<file path="config.mk">
export PLATFORM = asap7
export DESIGN_NAME = byte_bus_ctrl
export DESIGN_NICKNAME = d
export VERILOG_FILES = /design/src/rtl/byte_bus_ctrl.sv
export SDC_FILE = /design/constraint.sdc
export NUM_CORES = 1
export LEC_CHECK = 0
export ABC_AREA = 0
export BUFFER_PORTS_ARGS = -buffer_cell BUFx3_ASAP7_75t_R
export CAP_MARGIN = 10
export CELL_PAD_IN_SITES_DETAIL_PLACEMENT = 1
export CELL_PAD_IN_SITES_GLOBAL_PLACEMENT = 1
export CORE_ASPECT_RATIO = 0.7
export CORE_UTILIZATION = 45
export CORNER = BC
export DETAILED_ROUTE_END_ITERATION = 10
export PLACE_DENSITY = 0.85
export SLEW_MARGIN = 15
export SYNTH_ARGS = -nofsm -noshare
export SYNTH_HDL_FRONTEND = slang
export SYNTH_SLANG_ARGS = --single-unit
</file>
<file path="constraint.sdc">
# times in ps, capacitances in fF
create_clock -name clk -period 433 [get_ports clk]
set_input_delay 86.6 -clock clk [delete_from_list [all_inputs] [get_ports clk]]
set_output_delay 86.6 -clock clk [all_outputs]
set_load 1 [all_outputs]
</file>
<file path="src/rtl/byte_bus_ctrl.sv">
// Byte-serial bus controller: arbitrates the fetch and load/store ports onto an 8-bit RAM/UART
// bus, splitting 1/2/4-byte accesses into little-endian beats with one-cycle read latency.
module byte_bus_ctrl #(
  parameter logic [1:0] IO_SEL = 2'b11
) (
  input  logic        clk,
  input  logic        rst_n,
  input  logic        rdy,
  input  logic        inst_req,
  input  logic [31:0] inst_addr,
  output logic [31:0] inst_data,
  output logic        inst_done,
  input  logic        data_r_req,
  input  logic        data_w_req,
  input  logic [1:0]  data_size,
  input  logic [31:0] data_addr,
  input  logic [31:0] data_w_data,
  output logic [31:0] data_r_data,
  output logic        data_done,
  input  logic [7:0]  mem_din,
  output logic [7:0]  mem_dout,
  output logic [31:0] mem_a,
  output logic        mem_wr,
  input  logic        io_buffer_full
);

  typedef enum logic [1:0] {IDLE, READ, WRITE, DONE} state_t;

  state_t      state;
  logic        from_inst;
  logic [31:0] base;
  logic [31:0] wdata;
  logic [31:0] acc;
  logic [31:0] inst_hold;
  logic [31:0] data_hold;
  logic [31:0] mem_a_q;
  logic [7:0]  dout_q;
  logic [1:0]  last;
  logic [1:0]  beat;
  logic [1:0]  cap;
  logic        addr_valid;
  logic        din_valid;

  logic [1:0]  req_last;
  logic [1:0]  next_beat;
  logic [31:0] word;
  logic        abort;
  logic        stall;
  logic        rd_fin;
  logic        wr_fin;

  assign req_last  = (data_size == 2'd2) ? 2'd3 : data_size;
  assign next_beat = beat + 2'd1;

  // NOTE: every variable assigned in always_comb gets a default first, so no latch is inferred.
  always_comb begin
    word = acc;
    word[{cap, 3'b000} +: 8] = mem_din;
  end

  assign abort  = (state == READ) && from_inst && !inst_req;
  assign stall  = (base[17:16] == IO_SEL) && io_buffer_full;
  assign rd_fin = (state == READ) && din_valid && (cap == last) && !abort;
  assign wr_fin = (state == WRITE) && !stall && (beat == last);

  // The last byte is merged straight from mem_din so the done pulse lands in the capture cycle.
  assign inst_done   = rdy && rd_fin && from_inst;
  assign data_done   = rdy && ((rd_fin && !from_inst) || wr_fin);
  assign inst_data   = inst_done ? word : inst_hold;
  assign data_r_data = (rdy && rd_fin && !from_inst) ? word : data_hold;
  assign mem_wr      = rdy && (state == WRITE) && !stall;
  assign mem_a       = mem_a_q;
  assign mem_dout    = dout_q;

  // NOTE: sequential state uses non-blocking assignments only; reset is synchronous, sampled at the edge.
  always_ff @(posedge clk) begin
    if (!rst_n) begin
      state      <= IDLE;
      from_inst  <= 1'b0;
      base       <= '0;
      wdata      <= '0;
      acc        <= '0;
      inst_hold  <= '0;
      data_hold  <= '0;
      mem_a_q    <= '0;
      dout_q     <= '0;
      last       <= '0;
      beat       <= '0;
      cap        <= '0;
      addr_valid <= 1'b0;
      din_valid  <= 1'b0;
    end else if (!rdy) begin
      // A frozen read loses the byte in flight: rewind the issue pointer to the first uncaptured byte.
      if (state == READ) begin
        din_valid  <= 1'b0;
        addr_valid <= 1'b1;
        beat       <= cap;
        mem_a_q    <= base + {30'd0, cap};
      end
    end else begin
      case (state)
        IDLE: begin
          if (data_w_req) begin
            state     <= WRITE;
            from_inst <= 1'b0;
            base      <= data_addr;
            last      <= req_last;
            wdata     <= data_w_data;
            beat      <= 2'd0;
            mem_a_q   <= data_addr;
            dout_q    <= data_w_data[7:0];
          end else if (data_r_req || inst_req) begin
            state      <= READ;
            from_inst  <= !data_r_req;
            base       <= data_r_req ? data_addr : inst_addr;
            mem_a_q    <= data_r_req ? data_addr : inst_addr;
            last       <= data_r_req ? req_last : 2'd3;
            beat       <= 2'd0;
            cap        <= 2'd0;
            acc        <= '0;
            addr_valid <= 1'b1;
            din_valid  <= 1'b0;
          end
        end
        READ: begin
          if (abort) begin
            state <= IDLE;
          end else begin
            din_valid <= addr_valid;
            if (addr_valid) begin
              if (beat == last) begin
                addr_valid <= 1'b0;
              end else begin
                beat    <= next_beat;
                mem_a_q <= base + {30'd0, next_beat};
              end
            end
            if (din_valid) begin
              acc <= word;
              cap <= cap + 2'd1;
            end
            if (rd_fin) begin
              state <= DONE;
              if (from_inst) inst_hold <= word;
              else           data_hold <= word;
            end
          end
        end
        WRITE: begin
          if (!stall) begin
            if (beat == last) begin
              state <= DONE;
            end else begin
              beat    <= next_beat;
              mem_a_q <= base + {30'd0, next_beat};
              dout_q  <= wdata[{next_beat, 3'b000} +: 8];
            end
          end
        end
        DONE:    state <= IDLE;
        default: state <= IDLE;
      endcase
    end
  end

endmodule
</file>
Word-level counts from Yosys, hierarchy flattened
Index checks and enable logic that the tools add are counted.
- flip-flop bits (word level): 211
- bits of input ports: 113
- output and inout port bits: 107
- logic and storage cells: 146
- add/subtract/negate cells: 5
- equality and inequality tests: 23
- shift operators: 3
- multiplexer cells: 62
- bitwise operators: 2
- reductions and logical operators: 37
- operators by type and width (kind ; count):
    $mux W32 ; 15
    $pmux W32 S3 ; 1
    $add A32 B2 Y32 ; 2
    $pmux W32 S2 ; 1
    $mux W2 ; 21
    $bwmux W32 ; 1
    $shift A8 B7 Y32 const A ; 1
    $shiftx A32 B6 Y8 ; 1
    $shiftx A8 B7 Y32 ; 1
    $reduce_and A5 Y1 ; 5
    $mux W8 ; 3
    $ne A3 B3 Y1 const B ; 7
    $pmux W8 S2 ; 1
    $logic_and A1 B1 Y1 ; 15
    $mux W1 ; 14
    $ne A2 B2 Y1 const B ; 7
    $reduce_and A6 Y1 ; 2
    $eq A2 B2 Y1 const B ; 4
    $pmux W2 S4 ; 1
    $reduce_bool A2 Y1 ; 4
    $neg A5 Y7 ; 1
    $pmux W2 S3 ; 1
    $reduce_and A3 Y1 ; 2
    $logic_not A1 Y1 ; 5
    other kinds (11) ; 16

Logic depth before layout (Yosys ltp)
Gate-level depths: netlist of run 1.
- word-level depth: 8
- depth in mapped cells: 11
- depth with buffers taken out: 9

Least setup slack after synthesis of run 1
OpenSTA, ideal clock, no wires.
- path type: input to output
- start point: input port rdy
- end point: output port inst_data[10]
- data arrival time: 251.4 ps
- required time: 346.4 ps
- setup slack: 95.0 ps
- stages on the path: 9
- path buffers: 3
- path through: BUFx3 -> INVx1 -> OR3x1 -> OR4x1 -> BUFx3 -> INVx3 -> BUFx2 -> OA211x2 -> AOI21x1
- cells in the longest elaborated chain, start to end: 3
- ends and longest elaborated chain (what ; line ; RTL):
    from (decl) ; 8 ; input logic rdy,
    $logic_and A1 B1 Y1 (2 in series) ; 67 ; assign inst_done = rdy && rd_fin && from_inst;
    $mux W32 ; 69 ; assign inst_data = inst_done ? word : inst_hold;
    to (decl) ; 11 ; output logic [31:0] inst_data,
Every way passes these cells.

Worst setup path in the final report of run 1
- start point: register state[1]
- end point: output port inst_data[12]
- cells in the longest elaborated chain, start to end: 8
- elaborated cells between the ends (all ways): 10
- those cells by class: 1 x eq/ne; 1 x mux; 8 x reduce/logical
- ends and longest elaborated chain (what ; line ; RTL):
    from (decl) ; 29 ; state_t state;
    from (signal assigned) ; 78 ; state <= IDLE;
    from (signal assigned) ; 104 ; state <= WRITE;
    from (signal assigned) ; 113 ; state <= READ;
    $eq A2 B1 Y1 (*) ; 61, 63 ;
    $logic_and A1 B1 Y1 (2 in series) ; 61 ; assign abort = (state == READ) && from_inst && !inst_req;
    $logic_not A1 Y1 ; 63 ; assign rd_fin = (state == READ) && din_valid && (cap == last) && !abort;
    $logic_and A1 B1 Y1 (*) ; 63 ;
    $logic_and A1 B1 Y1 (*) (2 in series) ; 67 ;
    $mux W32 (*) ; 69 ;
Mark *: on every way between the ends. The rest lies on a longest branch, timed or not.

==> results of run 1 <==
==> state kept, by name (all words and copies together), names as in the netlist <==
register    cells
cap             2
din_valid       1
wdata          32
last            2
base           32
beat            2
inst_hold      32
data_hold      32
addr_valid      1
from_inst       1
mem_dout        8
mem_a          32
acc            32
state           2
==> area by class of cell <==
type                       count  area (um^2)  area share, %
multi-input combinational    952         97.0           50.2
inverter                     110         4.86           2.51
clock buffer                  21         4.72           2.45
timing repair buffer         240         21.3           11.1
sequential                   211         61.5           31.9
clock inverter                 1        0.146         0.0755
tap                          120         3.50           1.81
==> worst max-delay path by stage <==
| stage | from | cells past startpoint | slack [ps] | end |
|---|---|---|---|---|
| finish | state[1]$_SDFFE_PN0P_ | 7 | 27 | inst_data[12] |
| global placement | rdy | 7 | 79 | inst_data[13] |
| floorplan | rdy | 9 | 95 | inst_data[10] |
| global route | state[1]$_SDFFE_PN0P_ | 7 | 16 | inst_data[12] |
| CTS | state[1]$_SDFFE_PN0P_ | 7 | 29 | inst_data[12] |
| detailed placement | rdy | 7 | 74 | inst_data[2] |
==> kinds of logic after synthesis <==
family | count (synthesis) | synth area share [%]
AOI/OAI and AO/OA | 477 | 30.4
and+or+nand+nor | 452 | 23.4
buffers and inverters | 243 | 8.55
DFF | 211 | 35.5
xor gates and xnor gates | 21 | 1.94
adders and majority gates | 2 | 0.235
==> power groups by stage <==
stage | logic, mW | clock network (mW) | registers, mW
after global routing | 0.533 | 0.591 | 0.877
after global placement | 0.503 | 0 | 0.897
after detailed placement | 0.508 | 0 | 0.898
after floorplan | 0.428 | 0 | 0.870
after CTS | 0.510 | 0.572 | 0.875
final | 0.512 | 0.566 | 0.875
==> cell usage in the layout, fill, tap and decap left out, types with 2 or more instances in the layout <==
cell type | Yosys | routed
FAx1 | 2 | 2
BUFx2 | 122 | 6
OA222x2 | 2 | 2
NOR3x1 | 4 | 4
BUFx16f | 0 | 10
AOI211x1 | 2 | 2
DFFHQNx1 | 211 | 211
AO221x1 | 11 | 11
OR4x1 | 25 | 25
XNOR2x2 | 6 | 6
INVx1 | 108 | 108
NOR2x1 | 30 | 30
OR3x1 | 41 | 40
OA211x2 | 146 | 146
BUFx6f | 1 | 6
AND3x1 | 16 | 16
XOR2x2 | 15 | 15
OR2x2 | 22 | 22
BUFx8 | 0 | 3
AO32x1 | 45 | 45
AOI22x1 | 2 | 2
OR3x2 | 1 | 2
AO21x1 | 104 | 104
AOI21x1 | 71 | 71
OAI21x1 | 22 | 22
AO22x1 | 4 | 4
BUFx3 | 8 | 234
AND4x1 | 4 | 4
AND2x2 | 180 | 180
NAND2x1 | 121 | 121
OR5x1 | 6 | 6
OA31x2 | 2 | 2
OA21x2 | 63 | 63
==> synthesized netlist by cell type, types with 4 or more instances <==
cell type  count
BUFx2        122
DFFHQNx1     211
AO22x1         4
OA211x2      146
AO21x1       104
NAND2x1      121
OR3x1         41
OR2x2         22
AO32x1        45
OA21x2        63
AND2x2       180
AO221x1       11
NOR3x1         4
OR4x1         25
AND3x1        16
BUFx3          8
NOR2x1        30
XOR2x2        15
AOI21x1       71
OAI21x1       22
OR5x1          6
INVx1        108
AND4x1         4
XNOR2x2        6
==> per-layer routing <==
metal / track usage [%] / vias to the layer above
M7: 0 / -
M4: 3.04 / 176
M5: 2.61 / 2
M3: 19.8 / 944
M1: - / 5118
M2: 30.4 / 7458
M6: 0 / 0
==> reports/summary.txt, run 1 <==
actual slew at the worst max-slew pin = 187 ps
WL/cell = 2.78 um
first-pass GRT wire length = 6.89 mm
area leader, netlist = DFFHQNx1
Setup-failing EPs final = 0
Combinational Power Share = 26.2%
Final min period = 406 ps
Final Hold Viols = 0
reg-to-reg setup timing slack = 96 ps
PostCTS Resize Cnt = 0
GR Overflow Total = 0
antenna diode count = 0
dpl cell area = 188 um^2
Die Y = 18.4 um
RR Endpoint = mem_a[25]$_SDFFE_PN0P_
dpl hpwl = 3.33 mm
CTS Root Cell = BUFx8
P_sw = 0.570 mW
Hold EP = wdata[31]$_SDFFE_PN0P_
hold_buf cts = 0
main flop type after synthesis = DFFHQNx1
reg-to-reg critical path startpoint = beat[1]$_SDFFE_PN0P_
Seq pwr share = 44.8%
Clk pwr share = 29.0%
P_leak = 130 nW
min-delay src = data_w_data[31]
post-synthesis cell type count = 39
Core ar. = 379 um^2
post-route antenna net violation count = 0
I/O Buffers = 219
Clk Latency, worst-skew pair = 64 ps
synthesis-stage register bit count = 211
fin. max-slew vios = 0
largest net degree at the start of global routing = 87
Req. time, crit path = 346 ps
Final Cell Area = 193 um^2
delay-heaviest family, CP = buffers and inverters
crit path launch type = flop
total negative setup slack = 0 ps
CP arrival = 319 ps
post-synthesis async set-or-reset flop share = 0%
CTS tree = built
GRT Util Overall = 11.4%
clock buffer count from CTS = 13
# IOs = 220
M3 WL post-DR = 1.94 mm
Die Wd = 25.5 um
top sig layer = M6
crit-path max cell delay = 45 ps
Slew Limit Headroom = 41.4%
routed wl M4 = 505 um
WL final = 4.60 mm
M2 wire length = 1.96 mm
maximum vdd drop = 3110 uV
Setup Skew = 6.28 ps
Seq/Total Area, Yosys = 35.5%
initial core utilization = 45.8%
critical path's slowest cell = BUFx3
Pint = 1.38 mW
synth top area cells = DFFHQNx1 35%, OA211x2 9.8%, AND2x2 9.1%
max-cap violations = 0
Placed Instances = 1633
H-Tree Depth = 1
Finished Core Util = 51.0%
# fillers = 2593
postcts setup bufs = 0
yosys warns = 1
Post-Synthesis Net Count = 1521
worst hold slack = 40.8 ps
# nets final = 1643
Clock transition at path regs = 15 ps
RSZ-0062 raised after global routing = no
Yosys top cell area share = 35.5%
GPL Wtd Cong = 0.588
dominant cell type by count on the critical path = BUFx3
WP buf/inv = 4
worst setup margin = 26.9 ps
Max FO, Critical Path = 32
period utilization = 93.8%
CP Cell Sequence = BUFx3, INVx1, OR3x1, OR4x1, BUFx3, AOI21x1, BUFx3
CTS sink cnt = 211
drt drc = 0
Pre-antenna DRT Iters = 4
run status = complete, no violations
Total Power = 1.95 mW
Site Rows = 60
worst slack, placed = 74.4 ps
vias in the first global route = 12300
Hold Crit Depth = 2
via/cell ratio = 8.28
switching fraction of total power = 29.2%
Achievable Freq = 2460 MHz
pwr dens = 10100 nW/um^2
Syn Inst Count = 1406
WS Path Type = flop to primary output
share of cells above drive strength 1 = 45.9%
Avg Inst Size Synth = 0.123 um^2
clk buf depth = 3
DRT iter0 DRCs = 467
R2R cell count = 8
Non-Filler Instances = 1655
Hold/Removal Path Class = input port to flop
die area = 469 um^2
Synth-to-Final Area Change = 11.4%
Worst Setup End Kind = primary output
Syn Std Cell Area = 173 um^2
vias = 13700
No activity file was read; power rests on OpenSTA's default activity.
==> run 2: changes to the inputs <==
--- a/config.mk
+++ b/config.mk
@@ -13,6 +13,7 @@
 export CORE_ASPECT_RATIO = 0.7
 export CORE_UTILIZATION = 45
 export CORNER = BC
+export CTS_BUF_LIST = BUFx4_ASAP7_75t_R BUFx8_ASAP7_75t_R BUFx16f_ASAP7_75t_R
 export DETAILED_ROUTE_END_ITERATION = 10
 export PLACE_DENSITY = 0.85
 export SLEW_MARGIN = 15
==> reports/summary.txt, run 2 (synthesized netlist as in run 1, its figures left out) <==
Final min period = 406 ps (+0.209 ps)
# IOs = 220 (unchanged)
Achievable Freq = 2460 MHz (about the same)
initial core utilization = 45.8% (unchanged)
Synth-to-Final Area Change = 11.5% (about the same)
Site Rows = 60 (unchanged)
clk buf depth = 3 (unchanged)
WL final = 4.58 mm (-0.46%)
GRT Util Overall = 11.3% (-0.022 points)
Hold/Removal Path Class = input port to flop
antenna diode count = 0 (unchanged)
M3 WL post-DR = 1.92 mm (-0.83%)
WP buf/inv = 4 (unchanged)
Setup Skew = 6.04 ps (-0.235 ps)
GPL Wtd Cong = 0.588 (unchanged)
die area = 469 um^2 (unchanged)
postcts setup bufs = 0 (unchanged)
CTS Root Cell = BUFx8
delay-heaviest family, CP = buffers and inverters
crit-path max cell delay = 44 ps (about the same)
Finished Core Util = 51.0% (about the same)
Final Hold Viols = 0 (unchanged)
fin. max-slew vios = 0 (unchanged)
M2 wire length = 1.94 mm (-0.92%)
CP arrival = 320 ps (about the same)
CP Cell Sequence = BUFx3, INVx1, OR3x1, OR4x1, BUFx3, AOI21x1, BUFx3
critical path's slowest cell = BUFx3
Total Power = 1.96 mW (+0.41%)
H-Tree Depth = 1 (unchanged)
hold_buf cts = 0 (unchanged)
WL/cell = 2.77 um (-0.46%)
Setup-failing EPs final = 0 (unchanged)
actual slew at the worst max-slew pin = 201 ps (+13.2 ps)
P_leak = 131 nW (+0.10%)
RSZ-0062 raised after global routing = no
drt drc = 0 (unchanged)
Max FO, Critical Path = 32 (unchanged)
Core ar. = 379 um^2 (unchanged)
Clock transition at path regs = 15 ps (about the same)
maximum vdd drop = 3220 uV (+3.4%)
pwr dens = 10100 nW/um^2 (+0.34%)
dpl hpwl = 3.33 mm (unchanged)
run status = complete, no violations
most frequent cells in the layout = 234 x BUFx3, 211 x DFFHQNx1, 180 x AND2x2
first-pass GRT wire length = 6.88 mm (about the same)
DRT iter0 DRCs = 439 (-6.0%)
Clk Latency, worst-skew pair = 63 ps (about the same)
Slew Limit Headroom = 37.3% (-4.1 points)
max-cap violations = 0 (unchanged)
crit path launch type = flop
WS Path Type = flop to primary output
Worst Setup End Kind = primary output
CTS tree = built
clock buffer count from CTS = 13 (unchanged)
post-route antenna net violation count = 0 (unchanged)
GR Overflow Total = 0 (unchanged)
vias in the first global route = 12300 (+0.032%)
CTS sink cnt = 211 (unchanged)
Req. time, crit path = 346 ps (about the same)
largest net degree at the start of global routing = 87 (unchanged)
dominant cell type by count on the critical path = BUFx3
Die Wd = 25.5 um (unchanged)
most common cell after layout, fill and taps aside = BUFx3
via/cell ratio = 8.24 (-0.48%)
period utilization = 93.8% (about the same)
vias = 13600 (-0.48%)
routed wl M4 = 523 um (+3.6%)
share of cells above drive strength 1 = 45.9% (unchanged)
PostCTS Resize Cnt = 0 (unchanged)
Die Y = 18.4 um (unchanged)
# nets final = 1643 (unchanged)
total negative setup slack = 0 ps (unchanged)
Pre-antenna DRT Iters = 4 (unchanged)
I/O Buffers = 219 (unchanged)
## run 2: changes by cell type in the layout (fill, tap and decap cells not counted)
cell,previous run,this run
BUFx8,3,4
BUFx2,6,0
BUFx4,0,6
BUFx4f,1,0
BUFx24,1,0
BUFx16f,10,11
## run 2: final timing paths
check	from	endpoint	slack, ps	cells past startpoint
hold reg to reg	inst_hold[24]$_SDFFE_PN0P_	inst_hold[24]$_SDFFE_PN0P_	47	2
setup / recovery	state[1]$_SDFFE_PN0P_	inst_data[2]	27	7
hold / removal	data_w_data[26]	wdata[26]$_SDFFE_PN0P_	40	2
setup reg to reg	beat[1]$_SDFFE_PN0P_	mem_a[25]$_SDFFE_PN0P_	96	8
## run 2: layout make-up
type,instances,area [um^2]
Inverter,110,4.86
Clock inverter,1,0.146
Tap cell,120,3.50
Sequential cell,211,61.5
Multi-Input combinational cell,952,97.0
Timing Repair Buffer,240,21.3
Fill cell,2596,186
Clock buffer,21,4.84
## run 2: layer usage
| layer | track usage (%) | share of wire [%] | up-vias |
|---|---|---|---|
| M2 | 30.4 | 42 | 7417 |
| M4 | 3.10 | 11 | 180 |
| M5 | 2.66 | 4.1 | 0 |
| M3 | 19.7 | 42 | 917 |
| M1 | - | - | 5118 |
| M7 | 0 | 0 | - |
| M6 | 0 | 0 | 0 |
## run 2: report_power, final
| group | internal, mW | switching [mW] | total (mW) |
|---|---|---|---|
| clock | 0.308 | 0.266 | 0.574 |
| sequential | 0.819 | 0.0563 | 0.875 |
| combinational | 0.266 | 0.246 | 0.512 |
| total | 1.39 | 0.568 | 1.96 |
## run 2: metrics by stage
stage / setup WS, ps / hold WS, ps / area (um^2) / std cells
6_report: 26.7 / 40.3 / 193 / 1655
5_1_grt: 16.2 / 37.6 / 193 / 1655
4_1_cts: 28.8 / 38.7 / 193 / 1655
3_5_place_dp: 74.4 / 46.8 / 188 / 1633
3_3_place_gp: 79.1 / 46.4 / 188 / 1633
2_1_floorplan: 95.0 / 46.7 / 173 / 1406
## run 2: worst register-to-register path, stage delays in order (launching register included)
cell      delay, ps
DFFHQNx1         62
XOR2x2           39
FAx1             26
OR4x1            47
OR4x1            51
OR3x1            34
AND3x1           14
OR3x1            27
OA211x2          31
==> run 3: changes to the inputs <==
--- a/config.mk
+++ b/config.mk
@@ -11,11 +11,12 @@
 export CELL_PAD_IN_SITES_DETAIL_PLACEMENT = 1
 export CELL_PAD_IN_SITES_GLOBAL_PLACEMENT = 1
 export CORE_ASPECT_RATIO = 0.7
+export CORE_MARGIN = 2
 export CORE_UTILIZATION = 45
 export CORNER = BC
 export CTS_BUF_LIST = BUFx4_ASAP7_75t_R BUFx8_ASAP7_75t_R BUFx16f_ASAP7_75t_R
 export DETAILED_ROUTE_END_ITERATION = 10
-export PLACE_DENSITY = 0.85
+export PLACE_DENSITY = 0.83
 export SLEW_MARGIN = 15
 export SYNTH_ARGS = -nofsm -noshare
 export SYNTH_HDL_FRONTEND = slang
==> reports/summary.txt, run 3 (synthesized netlist as in run 1, its figures left out) <==
run status = complete, no violations
Slew Limit Headroom = 56.0% (+19 points)
via/cell ratio = 8.33 (+1.1%)
Total Power = 1.96 mW (-0.11%)
pwr dens = 10100 nW/um^2 (about the same)
largest net degree at the start of global routing = 90 (+3.4%)
WS Path Type = flop to primary output
GPL Wtd Cong = 0.596 (+1.3%)
dominant cell type by count on the critical path = BUFx3
Die Wd = 27.5 um (+7.9%)
M2 wire length = 1.86 mm (-4.3%)
postcts setup bufs = 0 (unchanged)
Clock transition at path regs = 14 ps (about the same)
crit-path max cell delay = 58 ps (+13 ps)
GR Overflow Total = 0 (unchanged)
hold_buf cts = 0 (unchanged)
WL/cell = 2.83 um (+2.5%)
maximum vdd drop = 3520 uV (+9.2%)
dpl hpwl = 3.44 mm (+3.4%)
M3 WL post-DR = 2.05 mm (+6.7%)
PostCTS Resize Cnt = 0 (unchanged)
P_leak = 130 nW (-0.25%)
most frequent cells in the layout = 233 x BUFx3, 211 x DFFHQNx1, 180 x AND2x2
post-route antenna net violation count = 0 (unchanged)
Die Y = 20.4 um (+11%)
GRT Util Overall = 9.63% (-1.7 points)
Non-Filler Instances = 1652 (-0.18%)
CP Cell Sequence = XOR2x2, OR3x1, OR4x1, BUFx3, AOI21x1, BUFx3
Req. time, crit path = 346 ps (about the same)
reg-to-reg setup timing slack = 98 ps (about the same)
# nets final = 1641 (-0.12%)
H-Tree Depth = 1 (unchanged)
Clk Latency, worst-skew pair = 65 ps (+2 ps)
crit path launch type = flop
vias in the first global route = 12300 (-0.041%)
fin. max-slew vios = 0 (unchanged)
I/O Buffers = 219 (unchanged)
clock buffer count from CTS = 13 (unchanged)
Final min period = 404 ps (-2.64 ps)
drt drc = 0 (unchanged)
Worst Setup End Kind = primary output
first-pass GRT wire length = 7.01 mm (+1.9%)
WL final = 4.68 mm (+2.3%)
Final Hold Viols = 0 (unchanged)
share of cells above drive strength 1 = 45.8% (-0.11 points)
Setup Skew = 7.44 ps (+1.40 ps)
Core ar. = 379 um^2 (unchanged)
max-cap violations = 0 (unchanged)
most common cell after layout, fill and taps aside = BUFx3
CP arrival = 317 ps (-3 ps)
Worst Setup EP = inst_data[1]
Hold/Removal Path Class = input port to flop
period utilization = 93.2% (-0.61 points)
initial core utilization = 45.8% (unchanged)
antenna diode count = 0 (unchanged)
DRT iter0 DRCs = 416 (-5.2%)
Max FO, Critical Path = 32 (unchanged)
total negative setup slack = 0 ps (unchanged)
R2R cell count = 8 (unchanged)
CP Launch Point = cap[0]$_SDFFE_PN0P_
Pre-antenna DRT Iters = 4 (unchanged)
clk buf depth = 3 (unchanged)
# IOs = 220 (unchanged)
Achievable Freq = 2480 MHz (+0.65%)
RR Endpoint = mem_a[25]$_SDFFE_PN0P_
Placed Instances = 1631 (-0.12%)
critical path's slowest cell = DFFHQNx1
actual slew at the worst max-slew pin = 141 ps (-59.8 ps)
Final Cell Area = 193 um^2 (-0.14%)
CTS Root Cell = BUFx8
reg-to-reg critical path startpoint = beat[1]$_SDFFE_PN0P_
routed wl M4 = 487 um (-6.9%)
Synth-to-Final Area Change = 11.3%
Site Rows = 60 (unchanged)
die area = 561 um^2 (+20%)
CTS sink cnt = 211 (unchanged)
Setup-failing EPs final = 0 (unchanged)
RSZ-0062 raised after global routing = no
CTS tree = built
vias = 13800 (+0.89%)
dpl cell area = 188 um^2 (-0.12%)
==> run 3: per-layer routing <==
layer  vias to the layer above  part of all wire, %  track usage (%)
M1                        5113                    -                -
M2                        7578                   40             23.2
M3                         866                   44             18.0
M4                         197                   10             2.90
M5                           0                  6.1             2.96
M6                           0                    0                0
M7                           -                    0                0
==> run 3: final cells by class <==
type	count	area [um^2]
clock buffer	20	4.81
clock inverter	1	0.146
fill	2569	186
inverter	110	4.86
multi-input combinational	952	97.0
sequential	211	61.5
tap	120	3.50
timing repair buffer	238	21.1
==> run 3: worst min path at each step <==
stage / startpoint / endpoint / slack [ps] / depth (start not counted)
2_1_floorplan: addr_valid$_SDFFE_PN0P_ / addr_valid$_SDFFE_PN0P_ / 47 / 2
3_3_place_gp: inst_hold[27]$_SDFFE_PN0P_ / inst_hold[27]$_SDFFE_PN0P_ / 46 / 2
3_5_place_dp: data_hold[9]$_SDFFE_PN0P_ / data_hold[9]$_SDFFE_PN0P_ / 47 / 2
4_1_cts: data_w_data[31] / wdata[31]$_SDFFE_PN0P_ / 39 / 2
5_1_grt: data_w_data[31] / wdata[31]$_SDFFE_PN0P_ / 38 / 2
6_report: data_w_data[21] / wdata[21]$_SDFFE_PN0P_ / 42 / 2
==> run 3: per-stage QoR <==
step	setup WS, ps	utilization, %	hold slack (ps)
floorplan	95.0	-	46.7
global placement	63.2	49.6	46.4
detailed placement	60.4	49.6	46.7
CTS	34.0	51.0	39.1
global route	21.6	51.0	37.5
finish	29.3	51.0	41.6
==> run 3: report_power, final <==
group	internal (mW)	leakage [nW]	switching [mW]
logic	0.264	91.1	0.245
registers	0.819	34.5	0.0557
clock network	0.308	4.78	0.268
==> run 3: worst max-delay path: cells and delay by family (launching register included) <==
kind	cells	cell delay, ps
flip-flops	1	58
AND/OR/NAND/NOR	2	61
buffers and inverters	2	53
AO/OA/AOI/OAI	1	25
XOR/XNOR	1	32
